This design was run with a modified .lib file in place of the original IHP SG13G2 PDK's. Gate delays, capacitances and power were changed (see the excerpt below), so these are not the results of the original IHP SG13G2. The PDK's .lef, .gds and wire RC files are unchanged.

### src/rtl/beat_scheduler.sv
// beat_scheduler
// Filters beat strobes from the accelerometer beat detector with a hold-off
// window, queues accepted beats in a small FIFO and plays them one at a time
// as fixed-length tones, each followed by a silent gap.
//
// Ports:
//   clk            system clock
//   rst            asynchronous, active-high reset
//   enable         1 = accept new beats and start queued tones
//   beat_en        beat strobe; only its rising edge is an event
//   beat_intensity intensity qualifying beat_en
//   clear_overflow one-cycle clear of the sticky overflow flag
//   tone_start     one-cycle pulse at the start of each tone
//   tone_on        high while a tone plays
//   tone_sel       intensity of the current/last tone
//   fifo_count     queued events not yet played
//   overflow       sticky: a beat was dropped because the FIFO was full
module beat_scheduler #(
  parameter int unsigned TONE_CYC    = 5000000,
  parameter int unsigned GAP_CYC     = 1000000,
  parameter int unsigned HOLDOFF_CYC = 2500000,
  parameter int unsigned FIFO_DEPTH  = 4
) (
  input  logic                        clk,
  input  logic                        rst,
  input  logic                        enable,
  input  logic                        beat_en,
  input  logic [1:0]                  beat_intensity,
  input  logic                        clear_overflow,
  output logic                        tone_start,
  output logic                        tone_on,
  output logic [1:0]                  tone_sel,
  output logic [$clog2(FIFO_DEPTH):0] fifo_count,
  output logic                        overflow
);

  localparam int unsigned PTR_W = $clog2(FIFO_DEPTH);
  localparam int unsigned CNT_W = PTR_W + 1;

  // Duration counter reloads hold "cycles remaining minus one".
  localparam logic [23:0] TONE_LOAD    = 24'(TONE_CYC - 1);
  localparam logic [23:0] GAP_LOAD     = 24'(GAP_CYC - 1);
  localparam logic [23:0] HOLDOFF_LOAD = 24'(HOLDOFF_CYC);
  localparam logic [CNT_W-1:0] FULL_CNT = CNT_W'(FIFO_DEPTH);

  typedef enum logic [1:0] {
    ST_IDLE = 2'd0,
    ST_PLAY = 2'd1,
    ST_GAP  = 2'd2
  } state_e;

  state_e             state_q, state_d;
  logic               beat_prev_q, beat_prev_d;
  logic [23:0]        holdoff_q, holdoff_d;
  logic [23:0]        dur_q, dur_d;
  logic [1:0]         mem_q [FIFO_DEPTH];
  logic [1:0]         mem_d [FIFO_DEPTH];
  logic [PTR_W-1:0]   wr_ptr_q, wr_ptr_d;
  logic [PTR_W-1:0]   rd_ptr_q, rd_ptr_d;
  logic [CNT_W-1:0]   fifo_count_q, fifo_count_d;
  logic               overflow_q, overflow_d;
  logic               tone_start_q, tone_start_d;
  logic               tone_on_q, tone_on_d;
  logic [1:0]         tone_sel_q, tone_sel_d;

  logic event_s, accept_s, fifo_full_s, fifo_empty_s, pop_s, push_s, drop_s;

  assign event_s      = beat_en & ~beat_prev_q;
  assign accept_s     = event_s & enable & (holdoff_q == 24'd0);
  assign fifo_full_s  = (fifo_count_q == FULL_CNT);
  assign fifo_empty_s = (fifo_count_q == CNT_W'(0));
  assign pop_s        = (state_q == ST_IDLE) & enable & ~fifo_empty_s;
  // A pop on the same edge frees a slot, so a full FIFO can still take the push.
  assign push_s       = accept_s & (~fifo_full_s | pop_s);
  assign drop_s       = accept_s & fifo_full_s & ~pop_s;

  // Edge register, hold-off window, FIFO storage/pointers and overflow flag.
  always_comb begin
    beat_prev_d = beat_en;

    if (accept_s) begin
      holdoff_d = HOLDOFF_LOAD;
    end else if (holdoff_q != 24'd0) begin
      holdoff_d = holdoff_q - 24'd1;
    end else begin
      holdoff_d = holdoff_q;
    end

    mem_d = mem_q;
    if (push_s) begin
      mem_d[wr_ptr_q] = beat_intensity;
      wr_ptr_d        = wr_ptr_q + PTR_W'(1);
    end else begin
      wr_ptr_d = wr_ptr_q;
    end

    if (pop_s) begin
      rd_ptr_d = rd_ptr_q + PTR_W'(1);
    end else begin
      rd_ptr_d = rd_ptr_q;
    end

    case ({push_s, pop_s})
      2'b10:   fifo_count_d = fifo_count_q + CNT_W'(1);
      2'b01:   fifo_count_d = fifo_count_q - CNT_W'(1);
      default: fifo_count_d = fifo_count_q;
    endcase

    // A drop wins over a simultaneous clear so no lost beat goes unreported.
    if (drop_s) begin
      overflow_d = 1'b1;
    end else if (clear_overflow) begin
      overflow_d = 1'b0;
    end else begin
      overflow_d = overflow_q;
    end
  end

  // Tone sequencer: IDLE pops a beat, PLAY times the tone, GAP times the silence.
  always_comb begin
    state_d      = state_q;
    dur_d        = dur_q;
    tone_start_d = 1'b0;
    tone_on_d    = tone_on_q;
    tone_sel_d   = tone_sel_q;
    case (state_q)
      ST_IDLE: begin
        if (pop_s) begin
          state_d      = ST_PLAY;
          dur_d        = TONE_LOAD;
          tone_start_d = 1'b1;
          tone_on_d    = 1'b1;
          tone_sel_d   = mem_q[rd_ptr_q];
        end else begin
          state_d = ST_IDLE;
        end
      end
      ST_PLAY: begin
        if (dur_q == 24'd0) begin
          state_d   = ST_GAP;
          dur_d     = GAP_LOAD;
          tone_on_d = 1'b0;
        end else begin
          dur_d = dur_q - 24'd1;
        end
      end
      ST_GAP: begin
        if (dur_q == 24'd0) begin
          state_d = ST_IDLE;
        end else begin
          dur_d = dur_q - 24'd1;
        end
      end
      default: begin
        state_d   = ST_IDLE;
        dur_d     = 24'd0;
        tone_on_d = 1'b0;
      end
    endcase
  end

  // State and output registers; reset kills any tone and empties the queue.
  always_ff @(posedge clk or posedge rst) begin
    if (rst) begin
      state_q      <= ST_IDLE;
      beat_prev_q  <= 1'b0;
      holdoff_q    <= 24'd0;
      dur_q        <= 24'd0;
      mem_q        <= '{default: 2'b00};
      wr_ptr_q     <= PTR_W'(0);
      rd_ptr_q     <= PTR_W'(0);
      fifo_count_q <= CNT_W'(0);
      overflow_q   <= 1'b0;
      tone_start_q <= 1'b0;
      tone_on_q    <= 1'b0;
      tone_sel_q   <= 2'b00;
    end else begin
      state_q      <= state_d;
      beat_prev_q  <= beat_prev_d;
      holdoff_q    <= holdoff_d;
      dur_q        <= dur_d;
      mem_q        <= mem_d;
      wr_ptr_q     <= wr_ptr_d;
      rd_ptr_q     <= rd_ptr_d;
      fifo_count_q <= fifo_count_d;
      overflow_q   <= overflow_d;
      tone_start_q <= tone_start_d;
      tone_on_q    <= tone_on_d;
      tone_sel_q   <= tone_sel_d;
    end
  end

  assign tone_start = tone_start_q;
  assign tone_on    = tone_on_q;
  assign tone_sel   = tone_sel_q;
  assign fifo_count = fifo_count_q;
  assign overflow   = overflow_q;

endmodule

### config.mk
export PLATFORM = ihp-sg13g2
export DESIGN_NAME = beat_scheduler
export DESIGN_NICKNAME = d
export VERILOG_FILES = /design/src/rtl/beat_scheduler.sv
export SDC_FILE = /design/constraint.sdc
export NUM_CORES = 1
export LEC_CHECK = 0
export BUFFER_PORTS_ARGS = -buffer_cell sg13g2_buf_2
export CAP_MARGIN = 20
export CORE_ASPECT_RATIO = 1.5
export CORE_MARGIN = 20
export CORE_UTILIZATION = 50
export CTS_CLUSTER_SIZE = 6
export DETAILED_ROUTE_END_ITERATION = 16
export GPL_TIMING_DRIVEN = 0
export LIB_FILES = /design/modified/sg13g2_stdcell_typ_1p20V_25C.lib
export PLACE_DENSITY = 0.77
export SLEW_MARGIN = 20
export SYNTH_ARGS = -nofsm -noshare
export SYNTH_HDL_FRONTEND = slang
export SYNTH_SLANG_ARGS = --single-unit
### constraint.sdc
create_clock -name clk -period 3.3 [get_ports clk]
set_clock_uncertainty 0.15 [all_clocks]
set_input_delay 0.33 -clock clk [delete_from_list [all_inputs] [get_ports clk]]
set_output_delay 0.33 -clock clk [all_outputs]
set_load 0.01 [all_outputs]
### ihp-sg13g2_excerpts/config.mk
# From ihp-sg13g2/config.mk (excerpt)
# A value set with ?= is a default, which the design's own settings replace.
export DONT_USE_CELLS += \
sg13g2_lgcp_1 \
sg13g2_sighold \
sg13g2_slgcp_1 \
sg13g2_dfrbp_2
export MIN_ROUTING_LAYER    ?= Metal2
export MAX_ROUTING_LAYER    ?= Metal5
### ihp-sg13g2_excerpts/tech.lef
# From ihp-sg13g2/lef/sg13g2_tech.lef (excerpt)
LAYER Metal2
  TYPE ROUTING ;
  DIRECTION VERTICAL ;
  PITCH 0.48 ;
  WIDTH 0.20 ;
END Metal2
LAYER Metal3
  TYPE ROUTING ;
  DIRECTION HORIZONTAL ;
  PITCH 0.42 ;
  WIDTH 0.20 ;
END Metal3
LAYER Metal4
  TYPE ROUTING ;
  DIRECTION VERTICAL ;
  PITCH 0.48 ;
  WIDTH 0.20 ;
END Metal4
LAYER Metal5
  TYPE ROUTING ;
  DIRECTION HORIZONTAL ;
  PITCH 0.42 ;
  WIDTH 0.20 ;
END Metal5
# From ihp-sg13g2/lef/sg13g2_stdcell.lef (excerpt)
SITE CoreSite
  CLASS CORE ;
  SIZE 0.48 BY 3.78 ;
END CoreSite
### ihp-sg13g2_excerpts/setRC.tcl
# From ihp-sg13g2/setRC.tcl (excerpt)
# Resistance in kohm and capacitance in pF, per um of wire. Final timing uses extracted values instead.
set_layer_rc -layer Metal2 -resistance 2.53519E-03 -capacitance 1.69121E-04
set_layer_rc -layer Metal3 -resistance 1.54329E-03 -capacitance 1.82832E-04
set_layer_rc -layer Metal4 -resistance 6.31424E-04 -capacitance 1.66454E-04
set_layer_rc -layer Metal5 -resistance 6.84051E-04 -capacitance 8.57431E-05
set_wire_rc -signal -resistance 2.07259E-03 -capacitance 1.73072E-04
set_wire_rc -clock -resistance 2.48603E-03 -capacitance 1.44812E-04
### ihp-sg13g2_excerpts/modified/cells.lib
/* Modified .lib (not the original IHP SG13G2 values) */
/* An excerpt, not the whole library; the values are the modified ones that the flow read. Cells:
   for some kinds of gate, the type with the most total area after synthesis of the first run. Some
   cells of the worst setup path after layout of the first run are included. Some of that path's
   arcs have their delay table, with only the index points near the path's slews and loads. Of an
   arc's conditions, only those that set its delay on the path are kept. Further tables are
   examples, with their first few index points only. Everything else is left out. */
/* /design/modified/sg13g2_stdcell_typ_1p20V_25C.lib (modified) */
library (sg13g2_stdcell_typ_1p20V_25C) {
  delay_model : table_lookup;
  capacitive_load_unit (1,pf);
  leakage_power_unit : "1pW";
  time_unit : "1ns";
  voltage_unit : "1V";
  input_threshold_pct_fall : 50;
  input_threshold_pct_rise : 50;
  nom_voltage : 1.2;
  output_threshold_pct_fall : 50;
  output_threshold_pct_rise : 50;
  slew_lower_threshold_pct_fall : 20;
  slew_lower_threshold_pct_rise : 20;
  slew_upper_threshold_pct_fall : 80;
  slew_upper_threshold_pct_rise : 80;
  power_lut_template (POWER_7x7ds1) {
    variable_1 : input_transition_time;
    variable_2 : total_output_net_capacitance;
  }
  lu_table_template (TIMING_DELAY_7x7ds1) {
    variable_1 : input_net_transition;
    variable_2 : total_output_net_capacitance;
  }
  power_lut_template (passive_POWER_7x1ds1) {
    variable_1 : input_transition_time;
  }
  cell (sg13g2_a21oi_1) {
    area : 9.072;
    cell_leakage_power : 112.187;
    pin (Y) {
      direction : "output";
      function : "!((A1*A2)+B1)";
      max_capacitance : 0.3;
      internal_power () {
        related_pin : "B1";
        rise_power (POWER_7x7ds1) {
          index_1 ("0.0186, 0.0966, 0.174");
          index_2 ("0.001, 0.0234");
          values ( \
            "0.00182997, 0.00219508", \
            "0.00178146, 0.00199201", \
            "0.00190712, 0.00192954" \
          );
        }
      }
    }
    pin (A1) {
      direction : "input";
      capacitance : 0.00286322;
    }
    pin (A2) {
      direction : "input";
      capacitance : 0.00289702;
    }
    pin (B1) {
      direction : "input";
      capacitance : 0.00273438;
    }
  }
  cell (sg13g2_a221oi_1) {
    area : 14.5152;
    pin (Y) {
      direction : "output";
      function : "!((A1*A2)+(B1*B2)+C1)";
      max_capacitance : 0.3;
      timing () {
        related_pin : "A2";
        timing_sense : negative_unate;
        timing_type : combinational;
        when : "(A1 * B1 * !B2 * !C1)";
        cell_rise (TIMING_DELAY_7x7ds1) {
          index_1 ("0.0966, 0.174, 0.3294");
          index_2 ("0.001, 0.0234");
          values ( \
            "0.206954, 0.486226", \
            "0.235535, 0.518779", \
            "0.278316, 0.577599" \
          );
        }
      }
    }
    pin (A1) {
      direction : "input";
      capacitance : 0.00281822;
    }
    pin (A2) {
      direction : "input";
      capacitance : 0.00285235;
    }
    pin (B1) {
      direction : "input";
      capacitance : 0.0027783;
    }
    pin (B2) {
      direction : "input";
      capacitance : 0.00286956;
    }
    pin (C1) {
      direction : "input";
      capacitance : 0.0027131;
    }
  }
  cell (sg13g2_and2_1) {
    area : 9.072;
    cell_leakage_power : 133.482;
    pin (X) {
      direction : "output";
      function : "(A*B)";
      max_capacitance : 0.3;
      timing () {
        related_pin : "A";
        timing_sense : positive_unate;
        timing_type : combinational;
        cell_rise (TIMING_DELAY_7x7ds1) {
          index_1 ("0.0186, 0.0966, 0.174");
          index_2 ("0.001, 0.0234");
          values ( \
            "0.0490601, 0.0999607", \
            "0.0728805, 0.124501", \
            "0.0885121, 0.140744" \
          );
        }
      }
    }
    pin (A) {
      direction : "input";
      capacitance : 0.0019832;
    }
    pin (B) {
      direction : "input";
      capacitance : 0.00197817;
    }
  }
  cell (sg13g2_buf_1) {
    area : 7.2576;
    cell_leakage_power : 145.618;
    pin (X) {
      direction : "output";
      function : "A";
      max_capacitance : 0.3;
      timing () {
        related_pin : "A";
        timing_sense : positive_unate;
        timing_type : combinational;
        cell_fall (TIMING_DELAY_7x7ds1) {
          index_1 ("0.0186, 0.0966");
          index_2 ("0.0234, 0.039, 0.0648, 0.108");
          values ( \
            "0.0776815, 0.102797, 0.144121, 0.213225", \
            "0.102338, 0.127501, 0.168858, 0.237971" \
          );
        }
      }
    }
    pin (A) {
      direction : "input";
      capacitance : 0.00224076;
    }
  }
  cell (sg13g2_dfrbpq_1) {
    area : 48.9888;
    cell_leakage_power : 673.881;
    pin (Q) {
      direction : "output";
      function : "IQ";
      max_capacitance : 0.3;
      timing () {
        related_pin : "CLK";
        timing_sense : non_unate;
        timing_type : rising_edge;
        cell_fall (TIMING_DELAY_7x7ds1) {
          index_1 ("0.0186, 0.0966, 0.174");
          index_2 ("0.001, 0.0234, 0.039");
          values ( \
            "0.202113, 0.273945, 0.319288", \
            "0.251381, 0.323377, 0.3689", \
            "0.284502, 0.35646, 0.401933" \
          );
        }
      }
    }
    pin (CLK) {
      direction : "input";
      capacitance : 0.00249271;
      internal_power () {
        rise_power (passive_POWER_7x1ds1) {
          index_1 ("0.0186, 0.0966, 0.174");
          values ( \
            "0.0125934, 0.012153, 0.0121831" \
          );
        }
      }
    }
    pin (D) {
      direction : "input";
      capacitance : 0.00127766;
    }
    pin (RESET_B) {
      direction : "input";
      capacitance : 0.00457799;
    }
    ff (IQ,IQN) {
      clear : "RESET_B'";
      clocked_on : "CLK";
      next_state : "D";
    }
  }
  cell (sg13g2_inv_1) {
    area : 5.4432;
    cell_leakage_power : 110.886;
    pin (Y) {
      direction : "output";
      function : "!(A)";
      max_capacitance : 0.3;
      timing () {
        related_pin : "A";
        timing_sense : negative_unate;
        timing_type : combinational;
        cell_rise (TIMING_DELAY_7x7ds1) {
          index_1 ("0.0186, 0.0966");
          index_2 ("0.001, 0.0234, 0.039");
          values ( \
            "0.0187139, 0.0772562, 0.116605", \
            "0.0362484, 0.115915, 0.156831" \
          );
        }
      }
    }
    pin (A) {
      direction : "input";
      capacitance : 0.00217926;
    }
  }
  cell (sg13g2_mux2_1) {
    area : 18.144;
    cell_leakage_power : 428.63;
    pin (X) {
      direction : "output";
      function : "(!S*A0)+(S*A1)";
      max_capacitance : 0.3;
      timing () {
        related_pin : "A0";
        timing_sense : positive_unate;
        timing_type : combinational;
        cell_rise (TIMING_DELAY_7x7ds1) {
          index_1 ("0.0186, 0.0966");
          index_2 ("0.001, 0.0234");
          values ( \
            "0.055989, 0.106037", \
            "0.081157, 0.13144" \
          );
        }
      }
    }
    pin (A0) {
      direction : "input";
      capacitance : 0.00255811;
    }
    pin (A1) {
      direction : "input";
      capacitance : 0.00265384;
    }
    pin (S) {
      direction : "input";
      capacitance : 0.00464629;
    }
  }
  cell (sg13g2_nand3_1) {
    area : 9.072;
    cell_leakage_power : 114.212;
    pin (Y) {
      direction : "output";
      function : "!(A*B*C)";
      max_capacitance : 0.3;
      timing () {
        related_pin : "A";
        timing_sense : negative_unate;
        timing_type : combinational;
        cell_fall (TIMING_DELAY_7x7ds1) {
          index_1 ("0.174, 0.3294");
          index_2 ("0.001, 0.0234");
          values ( \
            "0.0762135, 0.224573", \
            "0.0962499, 0.276974" \
          );
        }
      }
    }
    pin (A) {
      direction : "input";
      capacitance : 0.00241901;
    }
    pin (B) {
      direction : "input";
      capacitance : 0.00252797;
    }
    pin (C) {
      direction : "input";
      capacitance : 0.0025025;
    }
  }
  cell (sg13g2_nor2_1) {
    area : 7.2576;
    cell_leakage_power : 85.4112;
    pin (Y) {
      direction : "output";
      function : "!(A+B)";
      max_capacitance : 0.3;
    }
    pin (A) {
      direction : "input";
      capacitance : 0.00285824;
    }
    pin (B) {
      direction : "input";
      capacitance : 0.00274392;
    }
  }
  cell (sg13g2_nor4_2) {
    area : 21.7728;
    pin (Y) {
      direction : "output";
      function : "!(A+B+C+D)";
      max_capacitance : 0.6;
      timing () {
        related_pin : "A";
        timing_sense : negative_unate;
        timing_type : combinational;
        cell_rise (TIMING_DELAY_7x7ds1) {
          index_1 ("0.0186, 0.0966, 0.174");
          index_2 ("0.001, 0.0468");
          values ( \
            "0.136781, 0.47492", \
            "0.168092, 0.506908", \
            "0.188576, 0.530934" \
          );
        }
      }
      timing () {
        related_pin : "B";
        timing_sense : negative_unate;
        timing_type : combinational;
        cell_rise (TIMING_DELAY_7x7ds1) {
          index_1 ("0.0186, 0.0966");
          index_2 ("0.001, 0.0468");
          values ( \
            "0.130874, 0.468887", \
            "0.16208, 0.501727" \
          );
        }
      }
    }
    pin (A) {
      direction : "input";
      capacitance : 0.00541335;
    }
    pin (B) {
      direction : "input";
      capacitance : 0.00537413;
    }
    pin (C) {
      direction : "input";
      capacitance : 0.00533174;
    }
    pin (D) {
      direction : "input";
      capacitance : 0.00520193;
    }
  }
  cell (sg13g2_o21ai_1) {
    area : 9.072;
    cell_leakage_power : 226.686;
    pin (Y) {
      direction : "output";
      function : "!((A1+A2)*B1)";
      max_capacitance : 0.3;
      timing () {
        related_pin : "A1";
        timing_sense : negative_unate;
        timing_type : combinational;
        cell_fall (TIMING_DELAY_7x7ds1) {
          index_1 ("0.3294, 0.6408");
          index_2 ("0.001, 0.0234");
          values ( \
            "0.151599, 0.346187", \
            "0.187125, 0.446703" \
          );
        }
      }
      internal_power () {
        related_pin : "B1";
        rise_power (POWER_7x7ds1) {
          index_1 ("0.0186, 0.0966, 0.174");
          index_2 ("0.001, 0.0234");
          values ( \
            "0.0012946, 0.00168719", \
            "0.00117737, 0.00150676", \
            "0.00129071, 0.00139619" \
          );
        }
      }
    }
    pin (A1) {
      direction : "input";
      capacitance : 0.00262981;
    }
    pin (A2) {
      direction : "input";
      capacitance : 0.00260567;
    }
    pin (B1) {
      direction : "input";
      capacitance : 0.00250351;
    }
  }
  cell (sg13g2_or4_1) {
    area : 14.5152;
    cell_leakage_power : 245.736;
    pin (X) {
      direction : "output";
      function : "(A+B+C+D)";
      max_capacitance : 0.3;
      timing () {
        related_pin : "A";
        timing_sense : positive_unate;
        timing_type : combinational;
        cell_rise (TIMING_DELAY_7x7ds1) {
          index_1 ("0.0186, 0.0966, 0.174");
          index_2 ("0.001, 0.0234, 0.039");
          values ( \
            "0.0520135, 0.105637, 0.13966", \
            "0.0851851, 0.138691, 0.172725", \
            "0.108107, 0.162564, 0.196474" \
          );
        }
      }
    }
    pin (A) {
      direction : "input";
      capacitance : 0.00219967;
    }
    pin (B) {
      direction : "input";
      capacitance : 0.00212258;
    }
    pin (C) {
      direction : "input";
      capacitance : 0.00209473;
    }
    pin (D) {
      direction : "input";
      capacitance : 0.00202495;
    }
  }
  cell (sg13g2_xnor2_1) {
    area : 14.5152;
    cell_leakage_power : 185.029;
    pin (Y) {
      direction : "output";
      function : "!(A^B)";
      max_capacitance : 0.3;
      timing () {
        related_pin : "A";
        timing_sense : non_unate;
        timing_type : combinational;
        cell_rise (TIMING_DELAY_7x7ds1) {
          index_1 ("0.0186, 0.0966");
          index_2 ("0.001, 0.0234");
          values ( \
            "0.0647314, 0.221834", \
            "0.097506, 0.260114" \
          );
        }
      }
    }
    pin (A) {
      direction : "input";
      capacitance : 0.00562179;
    }
    pin (B) {
      direction : "input";
      capacitance : 0.00508831;
    }
  }
}
# results with the modified .lib
Use of the excerpt's cells after synthesis of the first run
cells by type
  cell type         count  area (µm²)
  dfrbpq_1          71     3478.2
  o21ai_1           37     335.7
  a21oi_1           29     263.1
  mux2_1            13     235.9
  nand3_1           22     199.6
  nor2_1            25     181.4
  xnor2_1           11     159.7
  buf_1             21     152.4
  inv_1             27     147.0
  nor4_2            6      130.6
  a221oi_1          8      116.1
  or4_1             8      116.1
  and2_1            10     90.7
  other types (23)  129    1444.1
  all cells         417    7050.6

Worst setup path after layout of the first run, arc by arc
Extracted parasitics: loads include the wires, and delays are computed at the effective capacitance, not at the whole load.

launch
  path kind = register -> register
  launch clock arrival = 0.1995 ns

arc by arc
  cell type  arc       edges         input wire delay (ns)  slew at the input (ns)  load (pF)  arc delay (ns)
  dfrbpq_1   CLK -> Q  rise -> fall  0.0000                 0.0171                  0.0213     0.2660
  nor4_2     A -> Y    fall -> rise  0.0002                 0.0954                  0.0106     0.2383
  nand3_1    A -> Y    rise -> fall  0.0001                 0.1839                  0.0045     0.1009
  buf_4      A -> X    fall -> fall  0.0000                 0.0770                  0.0078     0.0686
  buf_1      A -> X    fall -> fall  0.0000                 0.0167                  0.0417     0.1061
  nor4_2     B -> Y    fall -> rise  0.0006                 0.0964                  0.0332     0.4007
  o21ai_1    A1 -> Y   rise -> fall  0.0003                 0.4001                  0.0052     0.1989
  a221oi_1   A2 -> Y   fall -> rise  0.0000                 0.1274                  0.0046     0.2636

at the end point
  data arrival time = 1.8441 ns
  data required time = 3.1328 ns
  slack = 1.2886 ns

# results with the modified .lib
==> reports/metrics.csv, run 1 <==
stage,metric,value,unit
global_route,overflow,0,
die,die_h,185,um
logic_synthesis,synth_seq_cells,71,
timing,worst_slew_pin_slew,496,ps
cells_and_area,nFillCells,685,
timing,finalMaxSlewViolations,0,
timing,period_needed,2010,ps
setup_path,slowest_delay,400,ps
detailed_routing,via_count,3215,
logic_synthesis,ys_seq_area_share,49.3,%
setup_path,crit_family,simple AND/OR/NAND/NOR gates,
clock_network,cts_max_level,4,
cells_and_area,nets,477,
clock_network,cts_tree,done,
setup_path,crit_cells,7,
power,pwr-share-clk,37.6,%
timing,drv_fanout,1,
run_status,violations,fanout limit,
detailed_routing,wl_metal3,4340,um
clock_network,cts_sinks,71,
logic_synthesis,ys_top_cells_by_area,"dfrbpq_1 49%, o21ai_1 4.8%, a21oi_1 3.7%",
clock_network,cts_made_buffers,17,
power,seqPwrFrac,54.9,%
setup_path,arrival,1840,ps
detailed_routing,wl_metal2,7170,um
setup_path,cp.required,3130,ps
run,cap_violations,0,
cells_and_area,utilization,60.4,%
hold_path,hold_class,input pin to flip-flop,
timing,max_freq,497,MHz
timing,rsz0062_at_grt,no,
logic_synthesis,syn-instance-count,417,
timing,holdWs,67.9,ps
clock_network,clock-root-buffer,buf_8,
global_route,antenna_found_initial,0,
detailed_routing,wirelength,12400,um
logic_synthesis,yosys_warnings,1,
detailed_routing,drt_pre_antenna_iters,4,
logic_synthesis,syn_avg_cell_area,16.9,sq um
timing,hold_violations,0,
die,ios,15,
placed_design,port_buffers,13,
timing,setup-violations-final,0,
die,die_w,137,um
setup_path,cp-start-kind,flip-flop,
global_route,grt_pass1_wl,19900,um
timing,finalSetupTns,0,ps
logic_synthesis,syn_nets,424,
setup_path,cp_cell_sequence,nor4_2 -> nand3_1 -> buf_4 -> buf_1 -> nor4_2 -> o21ai_1 -> a221oi_1,
placed_design,dp_hpwl,9490,um
global_route,grt_max_degree,17,
clock_network,cts-hold-fix-buffers,0,
setup_path,critPathKind,flip-flop to flip-flop,
timing,slew_headroom,80.2,%
die,core.rowCount,37,
logic_synthesis,synth_top_area_share,49.3,%
logic_synthesis,synth_area_leader_cell,dfrbpq_1,
setup_path,critPathMaxFanout,8,
timing,min_period_over_period,61.0,%
logic_synthesis,synth_area,7050,sq um
detailed_routing,remaining_drc_errors,0,
run_status,outcome,"complete, but fails checks",
power,power.density,347,nW/um^2
clock_network,postCtsResizedCells,0,
detailed_routing,wl_metal4,900,um
setup_path,slowest_stage,nor4_2,
power,pwr-share-comb,7.4,%
cells_and_area,drive_above_1_share,13.2,%
die,start_util,52.3,%
timing,setup_ws,1290,ps
detailed_routing,drt_iter0_drc,187,
global_route,grt_pass1_vias,3094,
placed_design,routabilityCongestion,0.467,
power,peakVddDrop,5.00,mV
global_route,grt_usage,6.98,%
setup_path,cp-end-kind,flip-flop,
clock_network,clk_latency,200,ps
power,p_int,2.36,mW
power,p_sw,0.469,mW
cells_and_area,n_antenna_cell,0,
die,fp.dieArea,25400,sq um
setup_path,path_buf_inv,2,
detailed_routing,vias_per_cell,6.74,
detailed_routing,postRouteAntennaNets,0,
power,leakage,636,nW
hold_path,whs_path_depth,1,
setup_path,cpMostUsedCell,nor4_2,
clock_network,cts.clk_slew.worst_paths,20,ps
cells_and_area,syn_to_final_growth,15.6,%
setup_path,rr_worst_depth,7,
die,core,13500,sq um
die,n_tap_cell,0,
detailed_routing,wl_per_cell,26.1,um
placed_design,pre_cts_ws,1270,ps
logic_synthesis,synth_cell_types,36,
power,swShare,16.6,%
clock_network,cts_setup_buffers,0,
clock_network,cts_buffer_depth,2,
==> worst paths after layout <==
path                       slack, ps                startpoint                   endpoint
max reg2reg                     1290  holdoff_q[1]$_DFFE_PP0P_  fifo_count[2]$_DFFE_PP0P_
max                             1290  holdoff_q[1]$_DFFE_PP0P_  fifo_count[2]$_DFFE_PP0P_
max in group asynchronous       2270                       rst  holdoff_q[15]$_DFFE_PP0P_
min in group asynchronous        420                       rst    rd_ptr_q[0]$_DFFE_PP0P_
min reg2reg                      190   tone_sel[0]$_DFFE_PP0P_    tone_sel[0]$_DFFE_PP0P_
min                               70                   beat_en      beat_prev_q$_DFF_PP0_
==> registers in the layout, indices dropped and copies added (netlist names) <==
signal       count
state_q          2
mem_q            8
beat_prev_q      1
dur_q           24
fifo_count       3
overflow         1
rd_ptr_q         2
tone_sel         2
tone_start       1
wr_ptr_q         2
holdoff_q       24
tone_on          1
==> final cells by class <==
type	instances	area, sq um	area share, %
repair buffers	34	270	3.32
multi-input cells	291	3180	39.1
plain buffers	28	241	2.96
clock buffers	26	831	10.2
flip-flops and latches	71	3480	42.7
inverters	27	147	1.80
==> power by group through the flow <==
stage / sequential [mW] / clock [mW] / combinational [mW]
after global routing: 1.57 / 1.11 / 0.237
after global placement: 1.56 / 0 / 0.194
after floorplan: 1.54 / 0 / 0.154
after CTS: 1.55 / 1.07 / 0.209
final: 1.55 / 1.06 / 0.210
after detailed placement: 1.56 / 0 / 0.208
==> placed cells by master, fill, tap and decap left out, drive strengths merged, types with 9 or more instances in the layout <==
cell type | synthesis | layout
a21oi | 31 | 31
and2 | 10 | 10
buf | 28 | 88
dfrbpq | 71 | 71
inv | 27 | 27
mux2 | 14 | 14
nand2 | 25 | 25
nand3 | 22 | 22
nand4 | 12 | 12
nor2 | 26 | 26
nor3 | 23 | 23
nor4 | 14 | 14
o21ai | 37 | 37
xnor2 | 11 | 11
xor2 | 9 | 9
==> metal layers <==
layer | vias to the layer above | GRT usage (%) | share of wire (%)
Metal1 | 1649 | - | -
Metal2 | 1428 | 20.8 | 58
Metal3 | 135 | 8.54 | 35
Metal4 | 3 | 0.414 | 7.2
Metal5 | - | 0 | 0.21
==> Yosys cell counts, drive strengths merged <==
cell type / number
or2: 6
a221oi: 8
and3: 1
nor3: 23
nand4: 12
nand3: 22
or3: 7
nor4: 14
nand2b: 8
a22oi: 5
o21ai: 37
nand2: 25
inv: 27
or4: 8
and2: 10
dfrbpq: 71
buf: 28
a21oi: 31
nand3b: 2
nor2: 26
xor2: 9
a21o: 6
mux4: 2
and4: 3
mux2: 14
nor2b: 1
xnor2: 11
==> worst register-to-register path: stages (launching register included) <==
cell,delay (ps)
dfrbpq_1,270
nor4_2,240
nand3_1,100
buf_4,70
buf_1,110
nor4_2,400
o21ai_1,200
a221oi_1,260
==> cells by family (layout without fill, tap and decap cells) <==
| logic type | after synthesis | in the layout | synth area share, % |
|---|---|---|---|
| simple gates | 168 | 168 | 23.9 |
| compound gates | 87 | 87 | 12.4 |
| flops | 71 | 71 | 49.3 |
| buf+inv | 55 | 115 | 5.51 |
| xor+xnor | 20 | 20 | 4.12 |
| mux | 16 | 16 | 4.71 |
==> through the flow <==
stage               cell area, sq um  power (mW)  cells
floorplan                       7050        1.69    417
global placement                7170        1.75    430
detailed placement              7320        1.77    451
CTS                             8150        2.83    477
global route                    8150        2.91    477
finish                          8150        2.83    477
No activity file was read; power rests on OpenSTA's default activity.
==> run 2, diff against run 1 <==
--- a/config.mk
+++ b/config.mk
@@ -5,6 +5,7 @@
 export SDC_FILE = /design/constraint.sdc
 export NUM_CORES = 1
 export LEC_CHECK = 0
+export ABC_AREA = 1
 export BUFFER_PORTS_ARGS = -buffer_cell sg13g2_buf_2
 export CAP_MARGIN = 20
 export CORE_ASPECT_RATIO = 1.5
==> constraint.sdc (replaced) <==
create_clock -name clk -period 2.1 [get_ports clk]
set_clock_uncertainty 0.15 [all_clocks]
set_input_delay 0.21 -clock clk [delete_from_list [all_inputs] [get_ports clk]]
set_output_delay 0.21 -clock clk [all_outputs]
set_load 0.01 [all_outputs]
# results with the modified .lib
==> reports/metrics.csv, run 2 <==
stage,metric,value,unit
run_status,outcome,"complete, but fails checks",
run_status,violations,fanout limit,
power,p_sw,0.373,mW
setup_path,slowest_stage,dfrbpq_1,
setup_path,slowest_delay,250,ps
clock_network,clk_latency,220,ps
timing,max_freq,524,MHz
timing,holdWs,23.5,ps
timing,worst_slew_pin_slew,330,ps
logic_synthesis,synth_common_cells,"147 x nand2_1, 95 x inv_1, 71 x dfrbpq_1",
global_route,grt_usage,6.30,%
cells_and_area,syn_to_final_growth,12.3,%
logic_synthesis,synth_cell_types,27,
timing,slew_headroom,86.8,%
global_route,grt_pass1_wl,17700,um
logic_synthesis,synth_comb_area_leader,simple AND/OR/NAND/NOR gates,
timing,drv_fanout,1,
detailed_routing,vias_per_cell,5.49,
detailed_routing,drt_iter0_drc,130,
power,pwr-share-clk,33.2,%
power,pwr-share-comb,1.0,%
cells_and_area,mostFrequentLayoutCell,nand2_1,
clock_network,cts_buffer_depth,2,
run,cap_violations,0,
hold_path,hold_class,input pin to flip-flop,
power,p_int,2.67,mW
setup_path,critPathMaxFanout,8,
die,n_tap_cell,0,
detailed_routing,remaining_drc_errors,0,
timing,rsz0062_at_grt,no,
cells_and_area,nets,552,
logic_synthesis,ys_top_cells_by_area,"dfrbpq_1 51%, nand2_1 16%, inv_1 7.6%",
die,fp.dieArea,24600,sq um
logic_synthesis,synth_seq_cells,71,
setup_path,cp.required,2020,ps
logic_synthesis,synth-compound-area-share,4.94,%
cells_and_area,final_cell_mix,"147 x nand2_1, 95 x inv_1, 71 x dfrbpq_1",
power,seqPwrFrac,65.8,%
logic_synthesis,syn-instance-count,485,
clock_network,cts_max_level,4,
clock_network,cts_made_buffers,17,
placed_design,pre_cts_ws,49.8,ps
global_route,antenna_found_initial,0,
logic_synthesis,yosys_warnings,1,
setup_path,cp-start-kind,flip-flop,
setup_path,critPathKind,flip-flop to flip-flop,
logic_synthesis,syn_avg_cell_area,13.9,sq um
detailed_routing,postRouteAntennaNets,0,
timing,setup_ws,193,ps
timing,finalSetupTns,0,ps
power,leakage,602,nW
placed_design,dp_hpwl,7780,um
setup_path,cp_cell_sequence,nor2_2 -> nand2_2 -> nor2_2 -> nand2_1 -> inv_1 -> nand2_2 -> inv_2 -> nand2_2 -> inv_2 -> nand3_1 -> buf_2 -> inv_2 -> nand2_1 -> inv_2 -> nand4_1 -> nand2_2 -> inv_2 -> buf_4 -> buf_1 -> nand3_1 -> nand2_1,
power,power.density,400,nW/um^2
timing,period_needed,1910,ps
setup_path,cpMostUsedCell,inv_2,
logic_synthesis,synth_top_area_share,51.4,%
setup_path,crit_family,simple AND/OR/NAND/NOR gates,
logic_synthesis,synth_area_leader_cell,dfrbpq_1,
die,die_h,182,um
global_route,overflow,0,
cells_and_area,n_antenna_cell,0,
die,start_util,52.6,%
timing,hold_violations,0,
setup_path,path_buf_inv,9,
die,core,12900,sq um
clock_network,clock-root-buffer,buf_4,
cells_and_area,drive_above_1_share,13.0,%
timing,min_period_over_period,90.8,%
clock_network,cts_tree,done,
detailed_routing,wl_per_cell,18.9,um
placed_design,routabilityCongestion,0.453,
logic_synthesis,synth.area.mux_share,0.537,%
cells_and_area,final_area,7600,sq um
timing,setup-violations-final,0,
logic_synthesis,synth_area,6760,sq um
logic_synthesis,syn_nets,492,
logic_synthesis,yosys.area_share.simple,30.1,%
detailed_routing,wirelength,10400,um
clock_network,cts_sinks,71,
setup_path,cp-end-kind,flip-flop,
logic_synthesis,synth_top_flop_cell,dfrbpq_1,
cells_and_area,utilization,59.0,%
placed_design,dpl_cell_area,7020,sq um
global_route,grt_pass1_vias,3057,
power,swShare,12.3,%
logic_synthesis,synth-xor-area-share,3.43,%
die,die_w,135,um
detailed_routing,drt_pre_antenna_iters,4,
logic_synthesis,yosysMostFrequentCell,nand2_1,
logic_synthesis,ys_seq_area_share,51.4,%
global_route,grt_max_degree,17,
clock_network,cts.clk_slew.worst_paths,20,ps
cells_and_area,largestRegisters,"dur_q (24), holdoff_q (24), mem_q (8)",
detailed_routing,via_count,3031,
cells_and_area,nFillCells,701,
placed_design,port_buffers,14,
timing,finalMaxSlewViolations,0,
power,peakVddDrop,7.32,mV
die,ios,15,
die,core.rowCount,36,
setup_path,arrival,1830,ps
run 2: metal layers:
metal / vias up / global-route usage, % / wire length [um]
Metal5: - / 0 / 0
Metal4: 0 / 0.263 / 285
Metal3: 52 / 8.67 / 3840
Metal2: 1320 / 17.2 / 6300
Metal1: 1659 / - / -
run 2: metrics by stage:
| stage | power (mW) | cells |
|---|---|---|
| floorplan | 2.03 | 485 |
| global placement | 2.04 | 499 |
| detailed placement | 2.04 | 517 |
| CTS | 3.06 | 546 |
| global route | 3.12 | 552 |
| finish | 3.04 | 552 |
run 2: worst min-delay path, stage by stage:
cell and delay [ps]:
buf_2 40, nand2b_1 50, o21ai_1 50
run 2: area by class of cell:
type / count / area [sq um] / share of cell area (%)
buffer: 5 / 47.2 / 0.621
clock buffer: 26 / 474 / 6.23
inverter: 106 / 597 / 7.86
multi-input combinational: 303 / 2650 / 34.8
sequential: 71 / 3480 / 45.8
timing repair buffer: 41 / 356 / 4.68
run 2: power groups by stage:
stage          Sequential (mW)  Clock, mW  Combinational, mW
6_report                  2.00       1.01             0.0309
5_1_grt                   2.00       1.08             0.0341
4_1_cts                   2.00       1.03             0.0321
3_5_place_dp              2.01          0             0.0280
3_3_place_gp              2.02          0             0.0225
2_1_floorplan             2.02          0             0.0125
run 2: logic make-up after synthesis:
kind of cell | count (synthesis)
AO/OA/AOI/OAI | 36
XOR/XNOR | 16
buffers and inverters | 111
AND/OR/NAND/NOR | 249
flip-flops | 71
multiplexers | 2
run 2: timing repair:
item / CTS / global route
gates resized for setup: 0 / 2
endpoints found under the setup margin: 0 / 19
setup buffers: 0 / 6
endpoints found under the hold margin: 7 / 0
hold buffers: 3 / 0
run 2: final timing paths:
kind                                      start                       end  slack (ps)  cells past startpoint
max                        dur_q[0]$_DFFE_PP0P_      dur_q[7]$_DFFE_PP0P_         190                     21
min                              clear_overflow      overflow$_DFFE_PP0P_          20                      3
max reg2reg                dur_q[0]$_DFFE_PP0P_      dur_q[7]$_DFFE_PP0P_         190                     21
min reg2reg                mem_q[6]$_DFFE_PP0P_      mem_q[6]$_DFFE_PP0P_         190                      2
max in group asynchronous                   rst  holdoff_q[0]$_DFFE_PP0P_        1230                      5
min in group asynchronous                   rst      dur_q[4]$_DFFE_PP0P_         210                      3
==> run 3, diff against run 2 <==
--- a/config.mk
+++ b/config.mk
@@ -10,12 +10,12 @@
 export CAP_MARGIN = 20
 export CORE_ASPECT_RATIO = 1.5
 export CORE_MARGIN = 20
-export CORE_UTILIZATION = 50
+export CORE_UTILIZATION = 40
 export CTS_CLUSTER_SIZE = 6
 export DETAILED_ROUTE_END_ITERATION = 16
 export GPL_TIMING_DRIVEN = 0
 export LIB_FILES = /design/modified/sg13g2_stdcell_typ_1p20V_25C.lib
-export PLACE_DENSITY = 0.77
+export PLACE_DENSITY = 0.65
 export SLEW_MARGIN = 20
 export SYNTH_ARGS = -nofsm -noshare
 export SYNTH_HDL_FRONTEND = slang
# results with the modified .lib
==> reports/metrics.csv, run 3 (synthesis results as in run 2) <==
stage,metric,value,unit
run_status,outcome,"complete, but fails checks",
run_status,violations,fanout limit,
die,start_util,41.3,%
clock_network,cts_sinks,71,
detailed_routing,vias_per_cell,5.52,
die,core,16400,sq um
detailed_routing,postRouteAntennaNets,0,
power,pwr-share-comb,0.8,%
die,die_h,199,um
cells_and_area,largestRegisters,"dur_q (24), holdoff_q (24), mem_q (8)",
power,seqPwrFrac,54.0,%
timing,setup_ws,213,ps
clock_network,cts_max_level,4,
placed_design,routabilityCongestion,0.476,
hold_path,whs_path_depth,3,
hold_path,min_from,beat_intensity[1],
clock_network,clk_latency,200,ps
global_route,grt_pass1_vias,2909,
power,pwr-share-clk,45.2,%
setup_path,cp-end-kind,flip-flop,
timing,slew_headroom,88.8,%
timing,drv_fanout,1,
placed_design,pre_cts_ws,105,ps
cells_and_area,mostFrequentLayoutCell,nand2_1,
cells_and_area,final_cell_mix,"147 x nand2_1, 95 x inv_1, 71 x dfrbpq_1",
clock_network,cts.clk_slew.worst_paths,20,ps
timing,hold_violations,0,
timing,rsz0062_at_grt,no,
clock_network,clock-root-buffer,buf_8,
timing,worst_slew_pin_slew,281,ps
power,total_power,3.71,mW
timing,min_period_over_period,89.9,%
cells_and_area,syn_to_final_growth,17.6,%
die,fp.dieArea,29100,sq um
clock_network,cts_tree,done,
setup_path,crit-reg2reg-capture,dur_q[10]$_DFFE_PP0P_,
power,swShare,12.8,%
power,leakage,958,nW
power,power.density,466,nW/um^2
setup_path,cp-start-kind,flip-flop,
clock_network,cts_buffer_depth,2,
detailed_routing,drt_pre_antenna_iters,4,
detailed_routing,remaining_drc_errors,0,
run,cap_violations,0,
placed_design,dp_hpwl,8280,um
power,p_sw,0.475,mW
detailed_routing,wirelength,11100,um
timing,max_freq,530,MHz
setup_path,critPathMaxFanout,8,
global_route,overflow,0,
setup_path,cp.required,2000,ps
timing,setup-violations-final,0,
placed_design,port_buffers,14,
setup_path,r2r_start,dur_q[0]$_DFFE_PP0P_,
timing,period_needed,1890,ps
die,die_w,146,um
detailed_routing,wl_per_cell,20.1,um
global_route,grt_max_degree,17,
cells_and_area,nFillCells,971,
power,peakVddDrop,5.16,mV
setup_path,rr_worst_depth,20,
clock_network,cts_made_buffers,17,
setup_path,cp-startpoint,dur_q[0]$_DFFE_PP0P_,
setup_path,critPathKind,flip-flop to flip-flop,
setup_path,regToRegSetupSlack,210,ps
global_route,grt_usage,5.58,%
global_route,grt_pass1_wl,18200,um
cells_and_area,drive_above_1_share,13.2,%
cells_and_area,nets,554,
setup_path,arrival,1780,ps
timing,finalMaxSlewViolations,0,
power,p_int,3.23,mW
detailed_routing,via_count,3059,
hold_path,hold_class,input pin to flip-flop,
die,ios,15,
cells_and_area,n_antenna_cell,0,
die,core.rowCount,41,
die,n_tap_cell,0,
setup_path,cp-endpoint,dur_q[10]$_DFFE_PP0P_,
detailed_routing,drt_iter0_drc,175,
global_route,antenna_found_initial,0,
run 3: changes by cell type in the layout (fill, tap and decap cells not counted):
cell,delta
buf_2,+1
buf_16,+16
buf_1,+3
buf_8,-15
dlygate4sd3_1,-2
buf_4,-1
run 3: cell type report:
class,count,area (sq um),share of cell area (%)
inverters,106,597,7.51
multi-input cells,303,2650,33.3
repair buffers,43,354,4.45
clock buffers,26,831,10.4
flip-flops and latches,71,3480,43.7
plain buffers,5,47.2,0.593
run 3: worst min-delay path by stage:
stage | endpoint | slack [ps]
after floorplan | beat_prev_q$_DFF_PP0_ | 100
after global placement | beat_prev_q$_DFF_PP0_ | 150
after detailed placement | beat_prev_q$_DFF_PP0_ | 150
after CTS | mem_q[3]$_DFFE_PP0P_ | 10
after global routing | mem_q[6]$_DFFE_PP0P_ | 10
final | mem_q[1]$_DFFE_PP0P_ | 20
run 3: metal layers:
layer | global-route usage, % | wire length, um
Metal3 | 6.99 | 3900
Metal5 | 0 | 0
Metal2 | 16.4 | 6700
Metal4 | 0.240 | 521
run 3: power groups by stage:
stage	combinational (mW)	clock, mW	sequential, mW
finish	0.0304	1.68	2.00
global route	0.0343	1.76	2.00
CTS	0.0314	1.70	2.00
detailed placement	0.0298	0	2.01
global placement	0.0228	0	2.02
floorplan	0.0125	0	2.02
run 3: repair_timing:
| item | CTS | global route |
|---|---|---|
| setup buffers | 0 | 8 |
| endpoints found under the setup margin | 0 | 20 |
| hold buffers | 1 | 0 |
| gates resized for setup | 0 | 3 |
| hold endpoints to repair | 1 | 0 |
run 3: critical path, cell delays in order (launching register included):
cell	delay (ps)
dfrbpq_1	240
nor2_2	120
nand2_2	90
nor2_2	100
nand2_1	70
inv_1	40
nand2_2	50
inv_2	40
nand2_2	60
inv_2	30
nand3_1	100
inv_2	50
nand2_1	60
inv_2	50
nand4_1	90
nand2_2	70
buf_2	60
buf_2	50
buf_2	90
nand2_1	60
nand2_1	50
run 3: stage by stage:
stage / util [%] / TNS (ps) / instance area (sq um) / std cells / hold WS [ps]
6_report: 48.6 / 0 / 7950 / 554 / 22.5
5_1_grt: 48.6 / 0 / 7950 / 554 / 10.7
3_3_place_gp: 42.1 / -7610 / 6890 / 499 / 150
2_1_floorplan: - / 0 / 6760 / 485 / 102
4_1_cts: 48.2 / 0 / 7880 / 546 / 13.8
3_5_place_dp: 43.0 / 0 / 7030 / 519 / 152
